<file path="src/rtl/pipelined_multiplier.sv">
// Pipelined unsigned multiplier returning the low DATA_LEN bits of a*b.
// The b operand is consumed in slices, one slice per compute stage.
module pipelined_multiplier #(
    parameter int DATA_LEN       = 32,
    parameter int PIPELINE_STAGE = 2
) (
    input  logic                clk,
    input  logic                reset,
    input  logic [DATA_LEN-1:0] a,
    input  logic [DATA_LEN-1:0] b,
    output logic [DATA_LEN-1:0] result
);
    localparam int SLICE_W = (DATA_LEN + PIPELINE_STAGE - 1) / PIPELINE_STAGE;

    // Index 0 is the input register; index k feeds compute stage k.
    logic [DATA_LEN-1:0] a_r   [PIPELINE_STAGE];
    logic [DATA_LEN-1:0] b_r   [PIPELINE_STAGE];
    logic [DATA_LEN-1:0] sum_r [PIPELINE_STAGE];
    logic [DATA_LEN-1:0] term  [PIPELINE_STAGE];

    for (genvar k = 0; k < PIPELINE_STAGE; k++) begin : g_term
        localparam int OFF = k * SLICE_W;
        if (OFF < DATA_LEN) begin : g_live
            localparam int SW_K = (DATA_LEN - OFF < SLICE_W) ? DATA_LEN - OFF : SLICE_W;
            localparam logic [DATA_LEN-1:0] MASK = {DATA_LEN{1'b1}} >> (DATA_LEN - SW_K);
            // Multiplication in DATA_LEN context keeps only the low bits, which is all we need.
            assign term[k] = (a_r[k] << OFF) * ((b_r[k] >> OFF) & MASK);
        end else begin : g_empty
            // More stages than bits: trailing stages only pass the sum through.
            assign term[k] = '0;
        end
    end

    always_ff @(posedge clk) begin
        if (reset) begin
            for (int k = 0; k < PIPELINE_STAGE; k++) begin
                a_r[k]   <= '0;
                b_r[k]   <= '0;
                sum_r[k] <= '0;
            end
        end else begin
            a_r[0]   <= a;
            b_r[0]   <= b;
            sum_r[0] <= term[0];
            for (int k = 1; k < PIPELINE_STAGE; k++) begin
                a_r[k]   <= a_r[k-1];
                b_r[k]   <= b_r[k-1];
                sum_r[k] <= sum_r[k-1] + term[k];
            end
        end
    end

    assign result = sum_r[PIPELINE_STAGE-1];
endmodule

</file>
<file path="config.mk">
export PLATFORM = ihp-sg13g2
export DESIGN_NAME = pipelined_multiplier
export DESIGN_NICKNAME = d
export VERILOG_FILES = /design/src/rtl/pipelined_multiplier.sv
export SDC_FILE = /design/constraint.sdc
export NUM_CORES = 1
export LEC_CHECK = 0
export ABC_AREA = 1
export BUFFER_PORTS_ARGS = -buffer_cell sg13g2_buf_2
export CORE_ASPECT_RATIO = 0.7
export CORE_MARGIN = 25
export CORE_UTILIZATION = 30
export DETAILED_ROUTE_END_ITERATION = 8
export GPL_TIMING_DRIVEN = 1
export PLACE_DENSITY = 0.47
export SYNTH_ARGS = -nofsm -noshare
export SYNTH_HDL_FRONTEND = slang
export SYNTH_SLANG_ARGS = --single-unit
</file>
<file path="constraint.sdc">
create_clock -name clk -period 4.19 [get_ports clk]
set_input_delay 0.2095 -clock clk [delete_from_list [all_inputs] [get_ports clk]]
set_output_delay 0.2095 -clock clk [all_outputs]
set_load 0.02 [all_outputs]
</file>
<file path="ihp-sg13g2_excerpts/config.mk">
# Some lines of ihp-sg13g2/config.mk
# The design's config.mk overrides what is set with ?=.
export DONT_USE_CELLS += \
sg13g2_lgcp_1 \
sg13g2_sighold \
sg13g2_slgcp_1 \
sg13g2_dfrbp_2
export IO_PLACER_V ?= Metal2
export IO_PLACER_H ?= Metal3
export CORE_MARGIN ?= 17.5
export PLACE_DENSITY ?= 0.65
export MIN_ROUTING_LAYER    ?= Metal2
export MAX_ROUTING_LAYER    ?= Metal5
</file>
<file path="ihp-sg13g2_excerpts/tech.lef">
# Some lines of ihp-sg13g2/lef/sg13g2_tech.lef
LAYER Metal2
  TYPE ROUTING ;
  DIRECTION VERTICAL ;
  PITCH 0.48 ;
  WIDTH 0.20 ;
END Metal2
LAYER Metal3
  TYPE ROUTING ;
  DIRECTION HORIZONTAL ;
  PITCH 0.42 ;
  WIDTH 0.20 ;
END Metal3
LAYER Metal4
  TYPE ROUTING ;
  DIRECTION VERTICAL ;
  PITCH 0.48 ;
  WIDTH 0.20 ;
END Metal4
LAYER Metal5
  TYPE ROUTING ;
  DIRECTION HORIZONTAL ;
  PITCH 0.42 ;
  WIDTH 0.20 ;
END Metal5
# Some lines of ihp-sg13g2/lef/sg13g2_stdcell.lef
SITE CoreSite
  CLASS CORE ;
  SIZE 0.48 BY 3.78 ;
END CoreSite
</file>
<file path="ihp-sg13g2_excerpts/setRC.tcl">
# Some lines of ihp-sg13g2/setRC.tcl
# Resistance in kohm and capacitance in pF, per um of wire. Final timing uses extracted values instead.
set_layer_rc -layer Metal2 -resistance 2.53519E-03 -capacitance 1.69121E-04
set_layer_rc -layer Metal3 -resistance 1.54329E-03 -capacitance 1.82832E-04
set_layer_rc -layer Metal4 -resistance 6.31424E-04 -capacitance 1.66454E-04
set_layer_rc -layer Metal5 -resistance 6.84051E-04 -capacitance 8.57431E-05
set_wire_rc -signal -resistance 2.07259E-03 -capacitance 1.73072E-04
set_wire_rc -clock -resistance 2.48603E-03 -capacitance 1.44812E-04
</file>
<file path="ihp-sg13g2_excerpts/cells.lib">
/* Parts of the Liberty data used for synthesis and timing (excerpt, values as in the source). It
   holds, for a selection of cell families, the type with the most total area after synthesis of the
   first run. It also covers part of the worst setup path after layout of the first run. Some of
   that path's arcs have their delay table, with only the index points near the path's slews and
   loads. Everything else is left out. */
/* ihp-sg13g2/lib/sg13g2_stdcell_typ_1p20V_25C.lib */
library (sg13g2_stdcell_typ_1p20V_25C) {
  delay_model : table_lookup;
  capacitive_load_unit (1,pf);
  leakage_power_unit : "1pW";
  time_unit : "1ns";
  voltage_unit : "1V";
  nom_temperature : 25;
  nom_voltage : 1.2;
  operating_conditions (sg13g2_stdcell_typ_1p20V_25C) {
    process : 1;
    temperature : 25;
    voltage : 1.2;
  }
  lu_table_template (TIMING_DELAY_7x7ds1) {
    variable_1 : input_net_transition;
    variable_2 : total_output_net_capacitance;
  }
  cell (sg13g2_a21oi_1) {
    area : 9.072;
    cell_leakage_power : 114.477;
    pin (Y) {
      direction : "output";
      function : "!((A1*A2)+B1)";
    }
    pin (A1) {
      direction : "input";
      capacitance : 0.00301392;
    }
    pin (A2) {
      direction : "input";
      capacitance : 0.00304949;
    }
    pin (B1) {
      direction : "input";
      capacitance : 0.00287829;
    }
  }
  cell (sg13g2_and2_1) {
    area : 9.072;
    pin (X) {
      direction : "output";
      function : "(A*B)";
      timing () {
        related_pin : "A";
        timing_sense : positive_unate;
        timing_type : combinational;
        cell_rise (TIMING_DELAY_7x7ds1) {
          index_1 ("0.0186, 0.0966, 0.174");
          index_2 ("0.001, 0.0234, 0.039");
          values ( \
            "0.0662975, 0.135082, 0.178785", \
            "0.0984872, 0.168245, 0.211872", \
            "0.119611, 0.190195, 0.234048" \
          );
        }
      }
    }
    pin (A) {
      direction : "input";
      capacitance : 0.00254256;
    }
    pin (B) {
      direction : "input";
      capacitance : 0.00253612;
    }
  }
  cell (sg13g2_buf_8) {
    area : 23.5872;
    pin (X) {
      direction : "output";
      function : "A";
      timing () {
        related_pin : "A";
        timing_sense : positive_unate;
        timing_type : combinational;
        cell_rise (TIMING_DELAY_7x7ds1) {
          index_1 ("0.0966, 0.174");
          index_2 ("0.001, 0.1872, 0.312");
          values ( \
            "0.0936785, 0.167695, 0.211413", \
            "0.118276, 0.194256, 0.23788" \
          );
        }
      }
    }
    pin (A) {
      direction : "input";
      capacitance : 0.00856578;
    }
  }
  cell (sg13g2_dfrbpq_1) {
    area : 48.9888;
    cell_leakage_power : 510.516;
    pin (Q) {
      direction : "output";
      function : "IQ";
    }
    pin (CLK) {
      direction : "input";
      capacitance : 0.00276968;
    }
    pin (D) {
      direction : "input";
      capacitance : 0.00141962;
    }
    pin (RESET_B) {
      direction : "input";
      capacitance : 0.00508666;
    }
    ff (IQ,IQN) {
      clear : "RESET_B'";
      clocked_on : "CLK";
      next_state : "D";
    }
  }
  cell (sg13g2_dfrbpq_2) {
    area : 50.8032;
    pin (Q) {
      direction : "output";
      function : "IQ";
      timing () {
        related_pin : "CLK";
        timing_sense : non_unate;
        timing_type : rising_edge;
        cell_rise (TIMING_DELAY_7x7ds1) {
          index_1 ("0.0186, 0.0966");
          index_2 ("0.0468, 0.078, 0.1296");
          values ( \
            "0.239245, 0.282804, 0.354412", \
            "0.276785, 0.320311, 0.392013" \
          );
        }
      }
    }
    pin (CLK) {
      direction : "input";
      capacitance : 0.00277906;
    }
    pin (D) {
      direction : "input";
      capacitance : 0.00142328;
    }
    pin (RESET_B) {
      direction : "input";
      capacitance : 0.00513072;
    }
    ff (IQ,IQN) {
      clear : "RESET_B'";
      clocked_on : "CLK";
      next_state : "D";
    }
  }
  cell (sg13g2_nand2_1) {
    area : 7.2576;
    cell_leakage_power : 81.2456;
    pin (Y) {
      direction : "output";
      function : "!(A*B)";
    }
    pin (A) {
      direction : "input";
      capacitance : 0.00288593;
    }
    pin (B) {
      direction : "input";
      capacitance : 0.00297812;
    }
  }
  cell (sg13g2_nand2_2) {
    area : 10.8864;
    pin (Y) {
      direction : "output";
      function : "!(A*B)";
      timing () {
        related_pin : "A";
        timing_sense : negative_unate;
        timing_type : combinational;
        cell_rise (TIMING_DELAY_7x7ds1) {
          index_1 ("0.0186, 0.0966");
          index_2 ("0.001, 0.0468");
          values ( \
            "0.0204448, 0.0866931", \
            "0.0389719, 0.129352" \
          );
        }
      }
    }
    pin (A) {
      direction : "input";
      capacitance : 0.00559162;
    }
    pin (B) {
      direction : "input";
      capacitance : 0.00571313;
    }
  }
  cell (sg13g2_nor2_1) {
    area : 7.2576;
    cell_leakage_power : 82.9235;
    pin (Y) {
      direction : "output";
      function : "!(A+B)";
    }
    pin (A) {
      direction : "input";
      capacitance : 0.00304068;
    }
    pin (B) {
      direction : "input";
      capacitance : 0.00291906;
    }
  }
  cell (sg13g2_nor3_1) {
    area : 9.072;
    pin (Y) {
      direction : "output";
      function : "!(A+B+C)";
      timing () {
        related_pin : "C";
        timing_sense : negative_unate;
        timing_type : combinational;
        cell_fall (TIMING_DELAY_7x7ds1) {
          index_1 ("0.0186, 0.0966, 0.174");
          index_2 ("0.001, 0.0234, 0.039");
          values ( \
            "0.0238641, 0.073307, 0.106512", \
            "0.0474234, 0.119443, 0.155677", \
            "0.0598103, 0.153787, 0.196343" \
          );
        }
      }
    }
    pin (A) {
      direction : "input";
      capacitance : 0.00301098;
    }
    pin (B) {
      direction : "input";
      capacitance : 0.00302226;
    }
    pin (C) {
      direction : "input";
      capacitance : 0.00289876;
    }
  }
  cell (sg13g2_o21ai_1) {
    area : 9.072;
    pin (Y) {
      direction : "output";
      function : "!((A1+A2)*B1)";
      timing () {
        related_pin : "A1";
        timing_sense : negative_unate;
        timing_type : combinational;
        cell_rise (TIMING_DELAY_7x7ds1) {
          index_1 ("0.0186, 0.0966");
          index_2 ("0.001, 0.0234");
          values ( \
            "0.0668415, 0.223627", \
            "0.0953483, 0.256032" \
          );
        }
      }
    }
    pin (A1) {
      direction : "input";
      capacitance : 0.00337155;
    }
    pin (A2) {
      direction : "input";
      capacitance : 0.0033406;
    }
    pin (B1) {
      direction : "input";
      capacitance : 0.00320963;
    }
  }
  cell (sg13g2_xnor2_1) {
    area : 14.5152;
    cell_leakage_power : 194.767;
    pin (Y) {
      direction : "output";
      function : "!(A^B)";
      timing () {
        related_pin : "A";
        timing_sense : non_unate;
        timing_type : combinational;
        cell_rise (TIMING_DELAY_7x7ds1) {
          index_1 ("0.0186, 0.0966, 0.174, 0.3294");
          index_2 ("0.001, 0.0234");
          values ( \
            "0.0543961, 0.186415", \
            "0.0819378, 0.218583", \
            "0.0990472, 0.246367", \
            "0.12188, 0.295512" \
          );
        }
      }
    }
    pin (A) {
      direction : "input";
      capacitance : 0.00562179;
    }
    pin (B) {
      direction : "input";
      capacitance : 0.00508831;
    }
  }
}
</file>
======== Cells and area after synthesis of the first run, for the excerpt's cell types ========
instances and area
  cell              count  area (µm²)
  dfrbpq_1          160    7838.2
  xnor2_1           405    5878.7
  nand2_1           770    5588.4
  a21oi_1           267    2422.2
  nor2_1            324    2351.5
  o21ai_1           104    943.5
  nand2_2           72     783.8
  and2_1            83     753.0
  buf_8             25     589.7
  nor3_1            17     154.2
  other types (22)  1465   14456.3
  total             3692   41759.4

======== Slew, load and delay along the final worst setup path of the first run ========
Extracted parasitics: loads include the wires, and delays are computed at the effective capacitance, not at the whole load.
launch
  path type ............................... reg-to-reg
  launch clock arrival .................... 0.3153 ns
arc by arc
  cell            pins      edges         input wire delay (ns)  slew at the input (ns)  load (pF)  cell delay (ns)  arrival at the output (ns)
  dfrbpq_2        CLK to Q  rise to rise  0.0000                 0.0259                  0.0500     0.2464           0.5617
  buf_8           A to X    rise to rise  0.0011                 0.1085                  0.0242     0.1066           0.6695
  buf_2           A to X    rise to rise  0.0004                 0.0291                  0.0291     0.1038           0.7737
  nand2_2         A to Y    rise to fall  0.0003                 0.0686                  0.0114     0.0670           0.8411
  o21ai_1         A1 to Y   fall to rise  0.0001                 0.0568                  0.0068     0.1221           0.9632
  xnor2_1         A to Y    rise to rise  0.0001                 0.1065                  0.0199     0.2003           1.1636
  xor2_1          B to X    rise to rise  0.0004                 0.1901                  0.0116     0.1923           1.3564
  xnor2_1         A to Y    rise to rise  0.0002                 0.1249                  0.0108     0.1494           1.5060
  xnor2_1         A to Y    rise to rise  0.0001                 0.1208                  0.0104     0.1460           1.6520
  xnor2_1         A to Y    rise to rise  0.0001                 0.1176                  0.0127     0.1594           1.8115
  xnor2_1         A to Y    rise to rise  0.0002                 0.1395                  0.0120     0.1613           1.9730
  xor2_1          A to X    rise to rise  0.0002                 0.1317                  0.0038     0.1368           2.1100
  (+12 left out)  --        --            --                     --                      --         --               --
  o21ai_1         A1 to Y   fall to rise  0.0001                 0.0522                  0.0093     0.1376           3.3122
  nand2b_2        B to Y    rise to fall  0.0001                 0.1245                  0.0093     0.0763           3.3885
  nand2_2         A to Y    fall to rise  0.0001                 0.0558                  0.0064     0.0384           3.4270
  nand2_2         A to Y    rise to fall  0.0000                 0.0308                  0.0142     0.0610           3.4881
  o21ai_1         A1 to Y   fall to rise  0.0002                 0.0559                  0.0106     0.1480           3.6363
  nand2_2         B to Y    rise to fall  0.0001                 0.1376                  0.0059     0.0775           3.7139
  nand2_2         A to Y    fall to rise  0.0000                 0.0423                  0.0148     0.0482           3.7621
  nand2_2         A to Y    rise to fall  0.0002                 0.0479                  0.0064     0.0485           3.8108
  nand2_2         A to Y    fall to rise  0.0001                 0.0368                  0.0089     0.0372           3.8480
  and2_1          A to X    rise to rise  0.0000                 0.0386                  0.0039     0.0835           3.9316
  nor3_1          C to Y    rise to fall  0.0000                 0.0299                  0.0064     0.0400           3.9716
  nor2b_2         A to Y    fall to rise  0.0000                 0.0497                  0.0024     0.0431           4.0147
at the end point
  arrival ................................. 4.0148 ns
  data required time ...................... 4.3698 ns
  setup slack ............................. 0.3551 ns

==> results.ini, run 1 <==
[status]
run_status=finished with violations
violations=fanout limit

[synthesis]
synthCells=3692
synth.avg_cell_area_sq_um=11.3
synthesis.area_sq_um=41800
synth_area_leaders=dfrbpq_1 19%, xnor2_1 14%, xor2_1 14%
synth.distinct_cells=32
ys_warn_count=1
ys_seq_elements=160
synth_top_area_frac=0.188
yosysTopAreaCell=dfrbpq_1
yosysSeqAreaShare=0.188

[cts]
path_clk_slew_ns=0.03
cts_tree=built
cts_buffers=49
cts.sinks=160
cts_root_buf=buf_16
clk_latency_ns=0.33
cts_max_path_buffers=3
htree_levels=5

[drt]
antenna_left=0
drcViolationCount=0
drt_iter0_markers=675
routed_wl_um=90300
vias_per_cell=5.28
vias=21500
wl_per_cell_um=22.2
first_pass_iters=4

[finish]
n_antenna_cell=0
drive_gt1_frac=0.0822
multi_input_area_sq_um=29900
regArea_sq_um=7880
syn2layout_area_growth_pct=12.1
final_common_cell=nand2_1
layout.nets=4131
n_fill_cell=9410
most-common-layout-cells=759 x nand2_1, 405 x xnor2_1, 404 x xor2_1
final_cells=4063

[floorplanning]
tap_cells=0
num_rows=82
ios=98
die_y_um=362
coreArea_sq_um=138000
die_w_um=496
dieArea_sq_um=180000
start_util=0.302

[timing]
hold_ws_ns=0.0595
setup_viol=0
hold_viol=0
drv_fanout=1
slew_headroom=0.862
fin_setup_tns_ns=0
clock_skew_ns=0.0413
fin_crit_ns=3.83
min_period_over_period=0.915
fmax_mhz=261
drv_slew=0
tightest_slew_ns=0.347
rsz0062_at_grt=yes

[setup_path]
worstSetupStartpointType=flip-flop
slowest_delay_ns=0.25
crit_path_frequent_cell=nand2_2
crit_slowest_cell=dfrbpq_2
path_class=reg2reg
path_delay_family=XOR/XNOR gates
required_ns=4.37
end_kind=flip-flop
critical_path_depth=35
crit_path_max_fanout=7
arrival_ns=4.01
r2r_cells=35
cp_num_buf_inv=3

[hold_path]
hold_path_depth=2
hp-class=in2reg

[pwr]
p_int_mw=5.05
p_seq_frac=0.340
p_switching_mw=2.04
vdd_drop_max_mv=10.9
p_leak_nw=5880
p_sw_frac=0.287
p_per_area_nw_per_um2=151
p_clk_frac=0.335
p_comb_frac=0.325

[global_route]
antenna_found_initial=1
grt_overflow_total=0
grt_usage=0.0653
grt_max_degree=17
grt_pass1_wl_um=138000
grt_pass1_vias=22300

[placement]
gp_congestion=0.461
portBuffers=97
dp.cells=3899
dpl.hpwl_um=75800

[flow_run]
maxCapViolCount=0

## per-layer routing
| layer | vias up | wire (um) | global-route usage |
|---|---|---|---|
| Metal5 | - | 14 | 0 |
| Metal4 | 2 | 811 | 0 |
| Metal3 | 155 | 50700 | 0.138 |
| Metal2 | 9396 | 38800 | 0.120 |
| Metal1 | 11900 | - | - |
## final timing paths
check                     startpoint                      end  slack [ns]
max reg2reg     b_r[0][3]$_SDFF_PP0_  sum_r[0][29]$_SDFF_PP0_        0.36
max             b_r[0][3]$_SDFF_PP0_  sum_r[0][29]$_SDFF_PP0_        0.36
min reg2reg  sum_r[0][11]$_SDFF_PP0_  sum_r[0][43]$_SDFF_PP0_        0.25
min                            a[28]    a_r[0][28]$_SDFF_PP0_        0.06
## Yosys cell counts
master	number
a21o_1	64
a21oi_1	267
a21oi_2	2
a22oi_1	23
and2_1	83
and3_1	3
buf_1	120
buf_16	3
buf_2	35
buf_4	11
buf_8	25
dfrbpq_1	160
inv_1	371
inv_2	3
inv_4	1
nand2_1	770
nand2_2	72
nand2b_1	82
nand2b_2	6
nand3_1	100
nand3b_1	8
nor2_1	324
nor2_2	1
nor2b_1	210
nor2b_2	2
nor3_1	17
o21ai_1	104
or2_1	14
or2_2	1
tiehi	1
xnor2_1	405
xor2_1	404
## power by group through the flow
stage	Combinational (mW)	Clock (mW)	Sequential [mW]
after floorplan	1.85	0	2.37
after global placement	2.21	0	2.43
after detailed placement	2.22	0	2.43
after CTS	2.25	2.43	2.42
after global routing	2.59	2.51	2.44
final	2.30	2.37	2.41
## registers in the layout, summed over array words and instances (netlist names)
name / cells
sum_r: 64
a_r: 48
b_r: 48
## logic make-up after synthesis
logic type             Yosys count  share of synthesized area
flip-flops                     160                      0.188
other                            1                   0.000174
AND/OR/NAND/NOR               1693                      0.325
buffers and inverters          569                     0.0988
XOR/XNOR                       809                      0.281
AO/OA/AOI/OAI                  460                      0.107
## what timing repair did
| action | in CTS | in global routing |
|---|---|---|
| setup buffers | 0 | 70 |
| setup endpoints to repair | 0 | 9 |
| hold buffers | 42 | 3 |
| hold endpoints to repair | 42 | 3 |
| resized for setup | 0 | 93 |
## worst reg2reg max path, delay by kind of cell, from the launching register on
family          cells  stage delay, ns
simple gates       20            1.35
xor+xnor            9            1.39
compound gates      3            0.41
buf+inv             3            0.32
flops               1            0.25
## per-stage QoR
stage | cell area (sq um) | total power, mW | utilization | setup WS [ns]
final | 46800 | 7.09 | 0.339 | 0.355
after global routing | 46800 | 7.54 | 0.339 | -0.0728
after CTS | 45800 | 7.10 | 0.331 | 0.0897
after detailed placement | 42900 | 4.65 | 0.310 | 0.198
after global placement | 42900 | 4.64 | 0.310 | 0.220
after floorplan | 42900 | 4.22 | - | 0.831
## layout make-up
type | instances | share of cell area
inverter | 375 | 0.0438
timing repair buffer | 357 | 0.0770
tie | 160 | 0.0248
multi-input combinational | 2962 | 0.639
clock buffer | 49 | 0.0475
sequential | 160 | 0.168
Note: power is estimated with default switching activity, not from simulation.
==> run 2: changes to the inputs <==
--- a/config.mk
+++ b/config.mk
@@ -12,7 +12,9 @@
 export CORE_UTILIZATION = 30
 export DETAILED_ROUTE_END_ITERATION = 8
 export GPL_TIMING_DRIVEN = 1
+export MAX_ROUTING_LAYER = Metal4
 export PLACE_DENSITY = 0.47
+export SLEW_MARGIN = 20
 export SYNTH_ARGS = -nofsm -noshare
 export SYNTH_HDL_FRONTEND = slang
 export SYNTH_SLANG_ARGS = --single-unit
==> results.ini, run 2 (synthesis results as in run 1) <==
[timing]
hold_ws_ns=0.0585  ; -0.00101 ns
drv_fanout=1  ; unchanged
clock_skew_ns=0.0412  ; -0.0000397 ns
hold_viol=0  ; unchanged
slew_headroom=0.881  ; +0.0197
setup_viol=0  ; unchanged
drv_slew=0  ; unchanged
min_period_over_period=0.915  ; about the same
fin_crit_ns=3.83  ; -0.00130 ns
fmax_mhz=261  ; about the same
tightest_slew_ns=0.298  ; -0.0495 ns

[placement]
gp_congestion=0.564  ; +22%
postPlaceCellArea_sq_um=42900  ; unchanged
portBuffers=97  ; unchanged
dpl.hpwl_um=75800  ; unchanged

[hold_path]
hp-start=a[28]
hold_path_depth=2  ; unchanged
hold_end=a_r[0][28]$_SDFF_PP0_
hp-class=in2reg

[setup_path]
end_kind=flip-flop
startpoint=a_r[0][4]$_SDFF_PP0_
arrival_ns=4.01  ; about the same
crit_path_max_fanout=7  ; unchanged
reg2reg_slack_ns=0.36  ; about the same
r2r_end=sum_r[0][29]$_SDFF_PP0_
path_class=reg2reg
r2r_cells=35  ; unchanged
slowest_delay_ns=0.24  ; about the same
crit_path_frequent_cell=nand2_2
worstSetupStartpointType=flip-flop
required_ns=4.37  ; about the same
crit_slowest_cell=dfrbpq_2
worstReg2RegStart=a_r[0][4]$_SDFF_PP0_

[drt]
vias_per_cell=5.27  ; -0.19%
wl_metal4_um=584  ; -28%
vias=21400  ; -0.17%
metal2Wirelength_um=39000  ; +0.38%
drcViolationCount=0  ; unchanged
dr_wl_metal3_um=50700  ; +0.16%
first_pass_iters=4  ; unchanged
antenna_left=0  ; unchanged
routed_wl_um=90300  ; about the same
drt_iter0_markers=650  ; -3.7%
wl_per_cell_um=22.2  ; about the same

[finish]
largest_register=sum_r
most-common-layout-cells=758 x nand2_1, 405 x xnor2_1, 404 x xor2_1
syn2layout_area_growth_pct=12.2  ; about the same
largest_register_ffs=64  ; unchanged
drive_gt1_frac=0.0829  ; +0.000738
layout.nets=4131  ; unchanged
n_fill_cell=9401  ; -0.096%
design_area_sq_um=46800  ; about the same
top_regs=sum_r (64), a_r (48), b_r (48)
final_common_cell=nand2_1

[flow_run]
maxCapViolCount=0  ; unchanged

[floorplanning]
ios=98  ; unchanged
start_util=0.302  ; unchanged
die_y_um=362  ; unchanged
tap_cells=0  ; unchanged
dieArea_sq_um=180000  ; unchanged
num_rows=82  ; unchanged
die_w_um=496  ; unchanged
coreArea_sq_um=138000  ; unchanged

[cts]
cts_root_buf=buf_16
htree_levels=5  ; unchanged
clk_latency_ns=0.33  ; about the same
path_clk_slew_ns=0.03  ; about the same
cts_max_path_buffers=3  ; unchanged
cts_tree=built
cts.sinks=160  ; unchanged
cts_buffers=49  ; unchanged

[global_route]
grt_overflow_total=0  ; unchanged
grt_pass1_vias=22400  ; +0.63%
grt_pass1_wl_um=138000  ; +0.12%
antenna_found_initial=1  ; unchanged
grt_max_degree=17  ; unchanged
grt_usage=0.0899  ; +0.0246

[status]
run_status=finished with violations
violations=fanout limit

[pwr]
p_per_area_nw_per_um2=151  ; about the same
p_leak_nw=5880  ; about the same
vdd_drop_max_mv=10.9  ; -0.51%

==> run 2: cell type report <==
cell class              count  area, sq um  share of cell area
diodes                      1         5.44            0.000116
clock buffers              49         2220              0.0475
inverters                 375         2050              0.0438
multi-input cells        2962        29900               0.639
flip-flops and latches    160         7880               0.168
tie cells                 160         1160              0.0248
repair buffers            357         3610              0.0772
==> run 2: power breakdown <==
part / switching, mW / internal, mW / total (mW)
clock network: 0.673 / 1.69 / 2.37
registers: 0.0854 / 2.33 / 2.41
logic: 1.28 / 1.03 / 2.31
total: 2.04 / 5.05 / 7.09
==> run 2: layer usage <==
layer,track usage,share of wire,vias to the layer above
Metal1,-,-,11900
Metal2,0.120,0.43,9405
Metal3,0.138,0.56,115
Metal4,0,0.0065,0
Metal5,-,0,-
==> run 2: stage by stage <==
stage | power [mW] | setup TNS (ns) | utilization | setup slack [ns] | std cells
after floorplan | 4.22 | 0 | - | 0.831 | 3851
after global placement | 4.64 | 0 | 0.310 | 0.220 | 3899
after detailed placement | 4.65 | 0 | 0.310 | 0.198 | 3899
after CTS | 7.10 | 0 | 0.331 | 0.0897 | 3990
after global routing | 7.55 | -0.180 | 0.339 | -0.0645 | 4064
final | 7.09 | 0 | 0.339 | 0.356 | 4064
==> run 2: worst max-delay path, delay by kind of cell, from the launching register on <==
family	cells	cell delay [ns]
XOR/XNOR	11	1.63
AND/OR/NAND/NOR	20	1.33
AO/OA/AOI/OAI	2	0.29
flip-flops	1	0.24
buffers and inverters	2	0.22
==> run 2: worst max path at each step <==
stage / depth (start not counted) / slack [ns] / endpoint
after floorplan: 36 / 0.83 / sum_r[0][31]$_SDFF_PP0_
after global placement: 35 / 0.22 / sum_r[0][29]$_SDFF_PP0_
after detailed placement: 35 / 0.20 / sum_r[0][29]$_SDFF_PP0_
after CTS: 35 / 0.09 / sum_r[0][29]$_SDFF_PP0_
after global routing: 35 / -0.06 / sum_r[0][29]$_SDFF_PP0_
final: 35 / 0.36 / sum_r[0][29]$_SDFF_PP0_
==> run 2: what timing repair did <==
action,4_1_cts,5_1_grt
endpoints found under the hold margin,42,0
gates resized for setup,0,98
setup endpoints to repair,0,9
hold buffers,42,0
setup buffers,0,73
